**src/rtl/timestamp_capture.sv**
```systemverilog
// Captures the free-running counter on rising edges of event_in and queues the
// timestamps in a small first-word-fall-through FIFO with overflow accounting.
module timestamp_capture #(
    parameter int WIDTH = 32,
    parameter int DEPTH = 4
) (
    input  logic                     clk,
    input  logic                     rst,
    input  logic [WIDTH-1:0]         count_in,
    input  logic                     event_in,
    input  logic                     enable,
    input  logic                     clr_overflow,
    output logic [WIDTH-1:0]         ts_data,
    output logic                     ts_valid,
    input  logic                     ts_ready,
    output logic [$clog2(DEPTH):0]   level,
    output logic                     ts_overflow,
    output logic [7:0]               drop_count
);

    localparam int AW = $clog2(DEPTH);
    localparam int LW = AW + 1;
    localparam logic [LW-1:0] FULL_LEVEL = LW'(DEPTH);

    logic [WIDTH-1:0] mem_q [DEPTH];

    logic [AW-1:0] wr_ptr_q, wr_ptr_d;
    logic [AW-1:0] rd_ptr_q, rd_ptr_d;
    logic [LW-1:0] level_q, level_d;
    logic          event_prev_q, event_prev_d;
    logic          overflow_q, overflow_d;
    logic [7:0]    drop_count_q, drop_count_d;

    logic edge_det;
    logic pop;
    logic push;
    logic drop;

    always_comb begin
        edge_det = event_in & ~event_prev_q;
        pop      = (level_q != '0) & ts_ready;
        // A full FIFO still accepts a push when the head leaves in the same cycle.
        push     = edge_det & enable & ((level_q != FULL_LEVEL) | pop);
        drop     = edge_det & enable & (level_q == FULL_LEVEL) & ~pop;

        event_prev_d = event_in;
        wr_ptr_d     = push ? wr_ptr_q + AW'(1) : wr_ptr_q;
        rd_ptr_d     = pop  ? rd_ptr_q + AW'(1) : rd_ptr_q;
        level_d      = level_q + LW'(push) - LW'(pop);

        overflow_d   = overflow_q;
        drop_count_d = drop_count_q;
        if (clr_overflow) begin
            overflow_d   = 1'b0;
            drop_count_d = 8'd0;
        end else if (drop) begin
            overflow_d = 1'b1;
            if (drop_count_q != 8'hFF) begin
                drop_count_d = drop_count_q + 8'd1;
            end
        end
    end

    // event_prev resets high so a strobe held through reset is not seen as an edge.
    always_ff @(posedge clk or posedge rst) begin
        if (rst) begin
            wr_ptr_q     <= '0;
            rd_ptr_q     <= '0;
            level_q      <= '0;
            event_prev_q <= 1'b1;
            overflow_q   <= 1'b0;
            drop_count_q <= 8'd0;
        end else begin
            wr_ptr_q     <= wr_ptr_d;
            rd_ptr_q     <= rd_ptr_d;
            level_q      <= level_d;
            event_prev_q <= event_prev_d;
            overflow_q   <= overflow_d;
            drop_count_q <= drop_count_d;
        end
    end

    always_ff @(posedge clk) begin
        if (push) begin
            mem_q[wr_ptr_q] <= count_in;
        end
    end

    assign ts_data     = mem_q[rd_ptr_q];
    assign ts_valid    = (level_q != '0);
    assign level       = level_q;
    assign ts_overflow = overflow_q;
    assign drop_count  = drop_count_q;

endmodule

```
**config.mk**
```make
export PLATFORM = asap7
export DESIGN_NAME = timestamp_capture
export DESIGN_NICKNAME = d
export VERILOG_FILES = /design/src/rtl/timestamp_capture.sv
export SDC_FILE = /design/constraint.sdc
export NUM_CORES = 1
export LEC_CHECK = 0
export BUFFER_PORTS_ARGS = -buffer_cell BUFx4_ASAP7_75t_R
export CAP_MARGIN = 10
export CELL_PAD_IN_SITES_DETAIL_PLACEMENT = 2
export CELL_PAD_IN_SITES_GLOBAL_PLACEMENT = 2
export CORE_MARGIN = 1
export CORE_UTILIZATION = 42
export CORNER = BC
export CTS_BUF_LIST = BUFx8_ASAP7_75t_R
export DETAILED_ROUTE_END_ITERATION = 16
export HOLD_SLACK_MARGIN = 5.0
export PLACE_DENSITY = 0.95
export REMOVE_ABC_BUFFERS = 1
export SYNTH_ARGS = -nofsm -noshare
export SYNTH_HDL_FRONTEND = slang
export SYNTH_SLANG_ARGS = --single-unit
```
**constraint.sdc**
```tcl
# times in ps, capacitances in fF
create_clock -name clk -period 490 [get_ports clk]
set_input_delay 73.5 -clock clk [delete_from_list [all_inputs] [get_ports clk]]
set_output_delay 73.5 -clock clk [all_outputs]
set_load 1 [all_outputs]
```
==> results of run 1 <==
==> sequential cells by signal, summed over array words and instances (netlist names) <==
register      count
rd_ptr_q          2
drop_count        8
level             3
event_prev_q      1
ts_overflow       1
wr_ptr_q          2
mem_q           128
==> layer usage <==
| layer | part of all wire | wire length (microns) |
|---|---|---|
| M2 | 0.41 | 950 |
| M4 | 0.065 | 151 |
| M7 | 0 | 0 |
| M5 | 0.026 | 60 |
| M6 | 0 | 0 |
| M3 | 0.50 | 1170 |
==> worst min path at each step <==
stage / cells after the start / end / slack, ps / start
2_1_floorplan: 1 / drop_count[7]$_DFFE_PP0P_ / 40 / drop_count[7]$_DFFE_PP0P_
3_3_place_gp: 1 / drop_count[7]$_DFFE_PP0P_ / 42 / drop_count[7]$_DFFE_PP0P_
3_5_place_dp: 1 / drop_count[7]$_DFFE_PP0P_ / 42 / drop_count[7]$_DFFE_PP0P_
4_1_cts: 1 / event_prev_q$_DFF_PP1_ / 29 / event_in
5_1_grt: 1 / event_prev_q$_DFF_PP1_ / 27 / event_in
6_report: 1 / event_prev_q$_DFF_PP1_ / 30 / event_in
==> placed cells by master (no fill, tap or decap), drive strengths merged <==
cell and count:
AND2 3, AND3 101, AND5 4, AO21 166
AO211 1, AO31 1, AOI21 1, BUF 108
DFFASRHQN 17, DFFHQN 128, FA 1, INV 160
NAND2 38, NAND3 2, NOR2 39, OA21 35
OA211 34, OAI21 1, OR2 3, OR3 38
OR4 5, TIEHI 17, XNOR2 6, XOR2 1
==> cell families after synthesis <==
| group | Yosys count |
|---|---|
| other cells | 1 |
| fa+ha+maj | 1 |
| xor+xnor | 7 |
| compound gates | 239 |
| simple gates | 233 |
| buf+inv | 210 |
| flops | 145 |
==> worst reg2reg max path, delay by kind of cell (launching register included) <==
kind / cells / stage delay [ps]
DFF: 1 / 43
AOI/OAI and AO/OA: 1 / 45
buffers and inverters: 1 / 37
and+or+nand+nor: 1 / 133
==> report_power, final <==
group,total (mW),switching (mW),internal [mW]
clock network,0.358,0.173,0.185
logic,1.14,0.516,0.628
registers,0.926,0.113,0.812
total,2.43,0.802,1.63
==> cell type report <==
class | count | area [sq um]
inverters | 147 | 6.43
well taps | 114 | 3.32
repair buffers | 89 | 9.04
flip-flops and latches | 145 | 43.8
fillers | 1577 | 126
tie cells | 17 | 0.744
multi-input cells | 480 | 45.8
clock buffers | 19 | 3.32
clock inverters | 13 | 0.860
==> results.txt, run 1 <==
----------------------------------------------------
[Pwr]
  Overall power consumption ... roughly 2.4 mW
  Total power divided by cell area ... roughly 21,000 nW/um^2
  Lkg Pwr ... roughly 65 nW
  Peak ir drop on the vdd network ... a little over 6000 uV

[Critical path]
  WP depth ... 5
  Timing endpoint of the critical path ... ts_data[21]
  Worst-case reg-to-reg path depth ... 3
  Category of the worst setup path capture point ... primary output
  Setup slack of the worst register-to-register path ... approximately 220 ps
  Maximum single-stage delay on the critical path ... ~74 ps
  Slowest cell on the critical path ... INVx1_ASAP7_75t_R
  Source of the worst register-to-register timing path ... wr_ptr_q[1]$_DFFE_PP0P_
  Worst path required time ... approximately 420 ps
  Largest delay contributor family on the critical path ... buffers and inverters
  End of the worst register-to-register path ... mem_q[0][28]$_DFFE_PP_
  Crit path from ... rd_ptr_q[1]$_DFFE_PP0P_
  Cells along the critical path ... BUFx3 > INVx1 > OA211x2 > AO21x1 > BUFx4
  Endpoint arrival time on the critical path ... 302 ps
  Startpoint class of the critical path ... flip-flop
  Worst path bufs/invs ... 3
  Category of the most critical setup path ... reg -> out
  Largest fanout on the critical path ... 33

[Finish]
  Net count of the finished layout ... approximately 940
  Finished Cell Area ... 113 sq um
  Number of standard cells in the layout, taps in and fillers out ... a little over 1,000
  Synth-to-layout area growth ... 10.8%
  N_diodes ... 0
  Fraction of layout cells with a size suffix above 1 ... 0.289
  Final design utilization ... 0.473

[Synthesis]
  Number of instances in the synthesized netlist ... about 840
  Area share of xor/xnor cells in the synthesized design ... 0.0110
  Number of distinct library cells after synthesis ... 32
  Total of warnings raised by yosys ... 1
  Count leader, synth ... INVx1_ASAP7_75t_R
  Post-synthesis area per instance ... between 0.1 and 0.15 sq um
  Synth top cells by count ... 147 x INVx1_ASAP7_75t_R, 128 x DFFHQNx1_ASAP7_75t_R, 107 x AO21x1_ASAP7_75t_R
  Post-synthesis simple-gate area fraction ... 0.204
  Proportion of register bits with asynchronous set or reset after synthesis ... 0.117
  Cell area after synthesis ... ~100 sq um
  Cell accounting for the most synthesized area ... DFFHQNx1_ASAP7_75t_R
  Adder and majority gate portion of the synthesized area ... 0.00200
  Sequential area share after synthesis ... 0.428
  Compound-gate portion of the synthesized area ... 0.231
  Area contributors post-synth ... DFFHQNx1_ASAP7_75t_R 36%, AO21x1_ASAP7_75t_R 9.2%, AND3x1_ASAP7_75t_R 8.6%, DFFASRHQNx1_ASAP7_75t_R 6.3%, INVx1_ASAP7_75t_R 6.3%
  Fraction of synthesized cell area taken by the top area cell type ... 0.365
  Main combinational cell family by area after synthesis ... compound AO/OA/AOI/OAI gates
  Most frequently used flop master after synthesis ... DFFHQNx1_ASAP7_75t_R
  Synthesized flop and latch total ... roughly 150

[Die]
  Initial core utilization ... 0.427
  DIE HEIGHT ... 17.6 microns
  Number of placement rows ... 57
  Die footprint ... ~310 sq um
  Horizontal die dimension ... ~18 microns
  Placeable core area ... around 240 sq um
  Top-level I/O count ... 83

[STA]
  Final count of hold timing violations ... 0
  Setup Skew ... about 4.0 ps
  Final TNS setup ... 0 ps
  Final worst path period share ... 0.766
  Fin worst setup slack ... approximately 110 ps
  Tightest hold margin ... about 30 ps
  Worst Tran Pin Value ... 222 ps
  Final count of pins violating max slew ... 0
  Highest achievable clock rate ... roughly 2700 MHz
  Final setup violating endpoints ... 0
  Worst rel slew slack ... 0.307
  RSZ-0062 raised after global routing ... false
  Time the final worst path needs with I/O delays and setup ... approximately 380 ps

[Clock tree]
  Max H-tree Level ... 4
  Maximum number of buffers from clock root to sink ... 2
  Clock Sink Count ... roughly 150
  TritonCTS Buffers ... 17
  Number of buffers added to fix hold violations after cts ... 0
  Number of post-CTS setup repair buffers ... 0
  Post-CTS clock slew at the launch and capture registers of the worst setup and hold paths ... about 14 ps
  Quantity of gates resized following cts ... 0
  Clock tree from TritonCTS ... done
  Clock insertion delay at the later pin of the skew report ... ~48 ps
  Clock root cell ... BUFx8_ASAP7_75t_R

[Route]
  DRC violation total after the first TritonRoute iteration ... around 140
  Number of nets with antenna violations after detailed routing ... 0
  Number of vias after detailed routing ... about 7,300
  Detailed Routing Iterations Pass 1 ... 4
  Total length of routed wires ... 2330 microns
  # DRC ... 0
  DR WL/cell ... around 2.3 microns
  Average via count per standard cell ... 7.15

[Placement]
  Port Buf Inserts ... between 80 and 90
  Cell Area, Placed ... roughly 110 sq um
  Placer congestion estimate ... approximately 0.53
  Post-placement cell count ... between 900 and 1,000
  Post-DP HPWL ... approximately 1400 microns
  Worst slack after detailed placement ... ~160 ps

[GRT]
  GRT Resource Usage Total ... 0.0926
  M2 Resource Use GR ... 0.208
  Vias in the first global route ... around 7,400
  Sum of overflow across all layers after global routing ... 0
  M4 GRT Util ... 0.0247
  Global-route wire length before repair ... 3680 microns
  Maximum number of pins on one net before global-route repair ... between 100 and 150
  M3 track demand over resource in global routing ... 0.194
  Busiest metal layer after global routing ... M2

[Job]
  Max-capacitance violation count ... 0

[Run status]
  Run status ... complete, no violations

[Hold path]
  Kind of path behind the tightest hold check ... in -> reg

----------------------------------------------------
No activity file was read; power rests on OpenSTA's default activity.
==> inputs of run 2 (changes only) <==
--- a/config.mk
+++ b/config.mk
@@ -10,12 +10,12 @@
 export CELL_PAD_IN_SITES_DETAIL_PLACEMENT = 2
 export CELL_PAD_IN_SITES_GLOBAL_PLACEMENT = 2
 export CORE_MARGIN = 1
-export CORE_UTILIZATION = 42
+export CORE_UTILIZATION = 36
 export CORNER = BC
 export CTS_BUF_LIST = BUFx8_ASAP7_75t_R
 export DETAILED_ROUTE_END_ITERATION = 16
 export HOLD_SLACK_MARGIN = 5.0
-export PLACE_DENSITY = 0.95
+export PLACE_DENSITY = 0.9
 export REMOVE_ABC_BUFFERS = 1
 export SYNTH_ARGS = -nofsm -noshare
 export SYNTH_HDL_FRONTEND = slang
==> constraint.sdc (replaced) <==
# times in ps, capacitances in fF
create_clock -name clk -period 310 [get_ports clk]
set_input_delay 46.5 -clock clk [delete_from_list [all_inputs] [get_ports clk]]
set_output_delay 46.5 -clock clk [all_outputs]
set_load 1 [all_outputs]
==> run 2 against run 1 <==
Sequential share of layout area is 0.40 points lower. Worst hold slack worse by 18 ps. Global-route usage is 1.2 points lower. Cell count is 1.4% higher. Clock power is 60% higher. Via count is 1.1% higher.
==> results.txt, run 2 (synthesis gave the netlist of run 1 again) <==
----------------------------------------------------
[Placement]
  Placer congestion estimate ... 0.514
  Post-placement cell count ... roughly 1,000
  Worst slack after detailed placement ... around 74 ps
  Post-DP HPWL ... 1500 microns
  Port Buf Inserts ... 82

[Finish]
  Synth-to-layout area growth ... 11.9%
  N_diodes ... 0
  Most common cell after layout, fill and taps aside ... INVx1_ASAP7_75t_R
  Fraction of layout cells with a size suffix above 1 ... 0.292
  Net count of the finished layout ... between 900 and 1,000
  Most frequent cells in the layout ... 150 x INVx1_ASAP7_75t_R, 128 x DFFHQNx1_ASAP7_75t_R, 107 x AO21x1_ASAP7_75t_R, 100 x AND3x1_ASAP7_75t_R, 82 x BUFx4_ASAP7_75t_R
  Largest register by flop count ... mem_q
  Number of standard cells in the layout, taps in and fillers out ... slightly above 1,000
  Max reg flops ... approximately 130

[Critical path]
  Category of the worst setup path capture point ... primary output
  Largest fanout on the critical path ... between 100 and 150
  Worst path required time ... around 260 ps
  Category of the most critical setup path ... reg -> out
  Startpoint class of the critical path ... flip-flop
  Endpoint arrival time on the critical path ... ~250 ps

[STA]
  Setup Skew ... between 4 and 5 ps
  Tightest hold margin ... 11.7 ps
  Fin worst setup slack ... 11.4 ps
  RSZ-0062 raised after global routing ... false
  Highest achievable clock rate ... roughly 3300 MHz
  Worst rel slew slack ... 0.525
  Worst Tran Pin Value ... about 150 ps
  Final count of pins violating max slew ... 0
  Final count of hold timing violations ... 0
  Time the final worst path needs with I/O delays and setup ... ~300 ps
  Final TNS setup ... 0 ps
  Final worst path period share ... 0.963
  Final setup violating endpoints ... 0

[Clock tree]
  Maximum number of buffers from clock root to sink ... 2
  Max H-tree Level ... 4
  Clock root cell ... BUFx8_ASAP7_75t_R
  Clock tree from TritonCTS ... done
  Clock insertion delay at the later pin of the skew report ... about 50 ps
  Number of post-CTS setup repair buffers ... 0
  TritonCTS Buffers ... 17
  Clock Sink Count ... 145
  Quantity of gates resized following cts ... 0
  Number of buffers added to fix hold violations after cts ... 1
  Post-CTS clock slew at the launch and capture registers of the worst setup and hold paths ... 12 ps

[Pwr]
  Lkg Pwr ... 66.4 nW
  Total power divided by cell area ... 33,700 nW/um^2
  Peak ir drop on the vdd network ... ~10,000 uV

[GRT]
  Sum of overflow across all layers after global routing ... 0
  Vias in the first global route ... 7,360
  Global-route wire length before repair ... between 3000 and 4000 microns
  GRT Resource Usage Total ... 0.0805
  Maximum number of pins on one net before global-route repair ... 109

[Route]
  Average via count per standard cell ... approximately 7
  Number of vias after detailed routing ... 7,396
  Number of nets with antenna violations after detailed routing ... 0
  # DRC ... 0
  Total length of routed wires ... around 2300 microns
  DR WL/cell ... 2.26 microns
  Detailed Routing Iterations Pass 1 ... 4
  DRC violation total after the first TritonRoute iteration ... 190

[Run status]
  Run status ... complete, no violations

[Die]
  Die footprint ... about 360 sq um
  DIE HEIGHT ... approximately 19 microns
  Initial core utilization ... 0.364
  Number of placement rows ... between 60 and 70
  Placeable core area ... 281 sq um
  Top-level I/O count ... 83
  Horizontal die dimension ... about 19 microns

[Hold path]
  Kind of path behind the tightest hold check ... in -> reg

[Job]
  Max-capacitance violation count ... 0

----------------------------------------------------
## run 2: area by class of cell
class	count	area (sq um)
fillers	1747	167
multi-input cells	480	45.8
flip-flops and latches	145	43.8
repair buffers	94	9.93
inverters	147	6.43
well taps	124	3.62
clock buffers	19	3.32
clock inverters	12	0.860
tie cells	17	0.744
## run 2: worst paths after layout
path | start | end | slack, ps | cells after the start
min reg2reg | drop_count[7]$_DFFE_PP0P_ | drop_count[7]$_DFFE_PP0P_ | 43 | 1
min | clr_overflow | drop_count[7]$_DFFE_PP0P_ | 12 | 2
max | rd_ptr_q[0]$_DFFE_PP0P_ | ts_data[5] | 11 | 5
max in group asynchronous | rst | event_prev_q$_DFF_PP1_ | 238 | 2
min in group asynchronous | rst | drop_count[3]$_DFFE_PP0P_ | 26 | 2
max reg2reg | level[0]$_DFF_PP0_ | level[2]$_DFF_PP0_ | 86 | 7
## run 2: metrics by stage
stage                     utilization  total power, mW  cell area, sq um
after detailed placement        0.392             3.31               110
after global placement          0.392             3.27               110
after global routing            0.407             3.99               114
final                           0.407             3.85               114
after floorplan                     -             2.80              96.7
after CTS                       0.407             3.87               114
## run 2: worst max-delay path: stages, from the launching register on
cell	delay, ps
DFFASRHQNx1_ASAP7_75t_R	51
BUFx24_ASAP7_75t_R	28
NAND2x1_ASAP7_75t_R	29
OA211x2_ASAP7_75t_R	24
AO21x1_ASAP7_75t_R	12
BUFx4_ASAP7_75t_R	18
## run 2: layer usage
| layer | track usage | routed length, microns | up-vias |
|---|---|---|---|
| M7 | 0 | 0 | - |
| M6 | 0 | 0 | 0 |
| M5 | 0.0218 | 66 | 0 |
| M4 | 0.0207 | 140 | 69 |
| M3 | 0.167 | 1170 | 284 |
| M2 | 0.181 | 966 | 4185 |
| M1 | - | - | 2858 |
## run 2: where the power goes
group / internal [mW] / total [mW] / switching [mW] / leakage (nW)
Sequential: 1.28 / 1.47 / 0.182 / 21.8
Clock: 0.294 / 0.574 / 0.280 / 3.46
Combinational: 0.996 / 1.81 / 0.817 / 41.1
Total: 2.57 / 3.85 / 1.28 / 66.4
==> inputs of run 3 (changes only) <==
--- a/config.mk
+++ b/config.mk
@@ -12,7 +12,7 @@
 export CORE_MARGIN = 1
 export CORE_UTILIZATION = 36
 export CORNER = BC
-export CTS_BUF_LIST = BUFx8_ASAP7_75t_R
+export CTS_BUF_LIST = BUFx2_ASAP7_75t_R
 export DETAILED_ROUTE_END_ITERATION = 16
 export HOLD_SLACK_MARGIN = 5.0
 export PLACE_DENSITY = 0.9
==> run 3 against run 2 <==
The run now ends with setup timing unresolved. Core utilization is 0.51 points lower. Via count is 0.57% lower. Cell count is 0.48% higher. Fmax is 9.3% lower. Critical path depth is 1 lower. Clock skew is 2.4 ps higher. Global-route usage is 0.064 points lower. Register-to-register slack worse by 3 ps. Largest power group unchanged.
==> results.txt, run 3 (synthesis gave the netlist of run 1 again) <==
----------------------------------------------------
[Finish]
  Synth-to-layout area growth ... 10.5%
  FF+latch area ... ~44 sq um
  Final design utilization ... 0.402
  Net count of the finished layout ... ~950
  Most common cell after layout, fill and taps aside ... INVx1_ASAP7_75t_R
  Number of standard cells in the layout, taps in and fillers out ... between 1,000 and 1,500
  Most frequent cells in the layout ... 146 x INVx1_ASAP7_75t_R, 128 x DFFHQNx1_ASAP7_75t_R, 107 x AO21x1_ASAP7_75t_R, 100 x AND3x1_ASAP7_75t_R, 82 x BUFx4_ASAP7_75t_R
  Max reg flops ... 128
  N_diodes ... 0
  Fraction of layout cells with a size suffix above 1 ... 0.301
  Number of fill cells in the layout ... 1,788
  Area taken by multi-input logic gates ... between 40 and 50 sq um
  Finished Cell Area ... roughly 110 sq um
  Largest register by flop count ... mem_q

[GRT]
  Vias in the first global route ... roughly 7,400
  Maximum number of pins on one net before global-route repair ... between 100 and 150
  GRT Resource Usage Total ... 0.0799
  Global-route wire length before repair ... approximately 3700 microns
  Sum of overflow across all layers after global routing ... 0

[Route]
  DR WL/cell ... around 2.2 microns
  # DRC ... 0
  Average via count per standard cell ... 7.05
  Detailed Routing Iterations Pass 1 ... 4
  Total length of routed wires ... approximately 2300 microns
  DRC violation total after the first TritonRoute iteration ... about 180
  Number of vias after detailed routing ... roughly 7,400
  Number of nets with antenna violations after detailed routing ... 0

[Clock tree]
  Post-CTS clock slew at the launch and capture registers of the worst setup and hold paths ... roughly 33 ps
  Clock Sink Count ... between 100 and 150
  Clock insertion delay at the later pin of the skew report ... between 60 and 70 ps
  Clock root cell ... BUFx2_ASAP7_75t_R
  Clock tree from TritonCTS ... done
  Maximum number of buffers from clock root to sink ... 2
  Max H-tree Level ... 4
  TritonCTS Buffers ... 17
  Number of post-CTS setup repair buffers ... 0

[Critical path]
  Maximum single-stage delay on the critical path ... ~54 ps
  End of the worst register-to-register path ... mem_q[0][19]$_DFFE_PP_
  Endpoint arrival time on the critical path ... approximately 280 ps
  Cells along the critical path ... BUFx24 > OA211x2 > AO21x1 > BUFx4
  Worst-case reg-to-reg path depth ... 5
  Crit path from ... rd_ptr_q[0]$_DFFE_PP0P_
  Source of the worst register-to-register timing path ... level[2]$_DFF_PP0_
  Worst path required time ... around 260 ps
  Slowest cell on the critical path ... DFFASRHQNx1_ASAP7_75t_R
  Largest fanout on the critical path ... roughly 110
  Category of the most critical setup path ... reg -> out
  Category of the worst setup path capture point ... primary output
  Startpoint class of the critical path ... flip-flop
  Setup slack of the worst register-to-register path ... roughly 83 ps

[STA]
  RSZ-0062 raised after global routing ... false
  Tightest hold margin ... ~9.6 ps
  Final worst path period share ... 1.06
  Final count of hold timing violations ... 0
  Final setup violating endpoints ... 17
  Worst rel slew slack ... 0.488
  Fin worst setup slack ... -19.1 ps
  Setup Skew ... 7.34 ps
  Final TNS setup ... -174 ps
  Final count of pins violating max slew ... 0
  Highest achievable clock rate ... around 3000 MHz
  Time the final worst path needs with I/O delays and setup ... about 330 ps
  Worst Tran Pin Value ... 164 ps

[Die]
  Horizontal die dimension ... between 15 and 20 microns
  Top-level I/O count ... 83
  Number of placement rows ... slightly above 60
  Placeable core area ... 281 sq um
  Initial core utilization ... 0.364
  DIE HEIGHT ... ~19 microns
  Die footprint ... roughly 360 sq um

[Run status]
  Run status ... finished, violations left
  Failing checks ... setup timing

[Hold path]
  Kind of path behind the tightest hold check ... in -> async

[Pwr]
  Switching power ... about 1.3 mW
  Clk network pwr share ... 0.103
  Combinational share of power ... 0.497
  Overall power consumption ... between 3 and 4 mW
  Register share of total power ... 0.400
  Total power divided by cell area ... ~32,000 nW/um^2
  Design internal power ... 2.38 mW
  Lkg Pwr ... between 60 and 70 nW
  Switching share of power ... 0.348
  Peak ir drop on the vdd network ... roughly 9700 uV

[Placement]
  Worst slack after detailed placement ... between 70 and 80 ps
  Port Buf Inserts ... a little over 80
  Post-DP HPWL ... 1500 microns
  Placer congestion estimate ... 0.514
  Post-placement cell count ... 1,006
  Cell Area, Placed ... between 100 and 150 sq um

[Job]
  Max-capacitance violation count ... 0

----------------------------------------------------
[run 3: worst max path at each step]
| stage | endpoint | cells after the start |
|---|---|---|
| floorplan | mem_q[2][0]$_DFFE_PP_ | 3 |
| global placement | mem_q[0][27]$_DFFE_PP_ | 6 |
| detailed placement | mem_q[2][27]$_DFFE_PP_ | 6 |
| CTS | ts_data[29] | 5 |
| global route | ts_data[5] | 5 |
| finish | ts_data[31] | 4 |
[run 3: critical path: cells and delay by family, from the launching register on]
family,cells,cell delay [ps]
AOI/OAI and AO/OA,2,68
buffers and inverters,2,49
DFF,1,54
[run 3: repair_timing]
action,CTS,global route
hold buffers,4,2
resized for setup,0,2
setup endpoints to repair,0,2
endpoints found under the hold margin,7,2
[run 3: layer usage]
layer | global-route usage | wire length, microns | part of all wire
M7 | 0 | 0 | 0
M6 | 0 | 0 | 0
M5 | 0.0223 | 64 | 0.027
M4 | 0.0183 | 138 | 0.059
M3 | 0.166 | 1160 | 0.50
M2 | 0.181 | 972 | 0.42
[run 3: area by class of cell]
type / count / share of cell area
clock buffer: 20 / 0.0129
clock inverter: 11 / 0.00748
inverter: 147 / 0.0570
sequential: 145 / 0.387
timing repair buffer: 99 / 0.0911
tie: 17 / 0.00658
tap: 124 / 0.0320
multi-input combinational: 480 / 0.406
[run 3: power groups by stage]
stage	Sequential, mW	Clock, mW	Combinational (mW)
5_1_grt	1.48	0.401	1.90
6_report	1.46	0.376	1.81
3_5_place_dp	1.49	0	1.82
3_3_place_gp	1.48	0	1.79
4_1_cts	1.46	0.382	1.82
2_1_floorplan	1.62	0	1.18
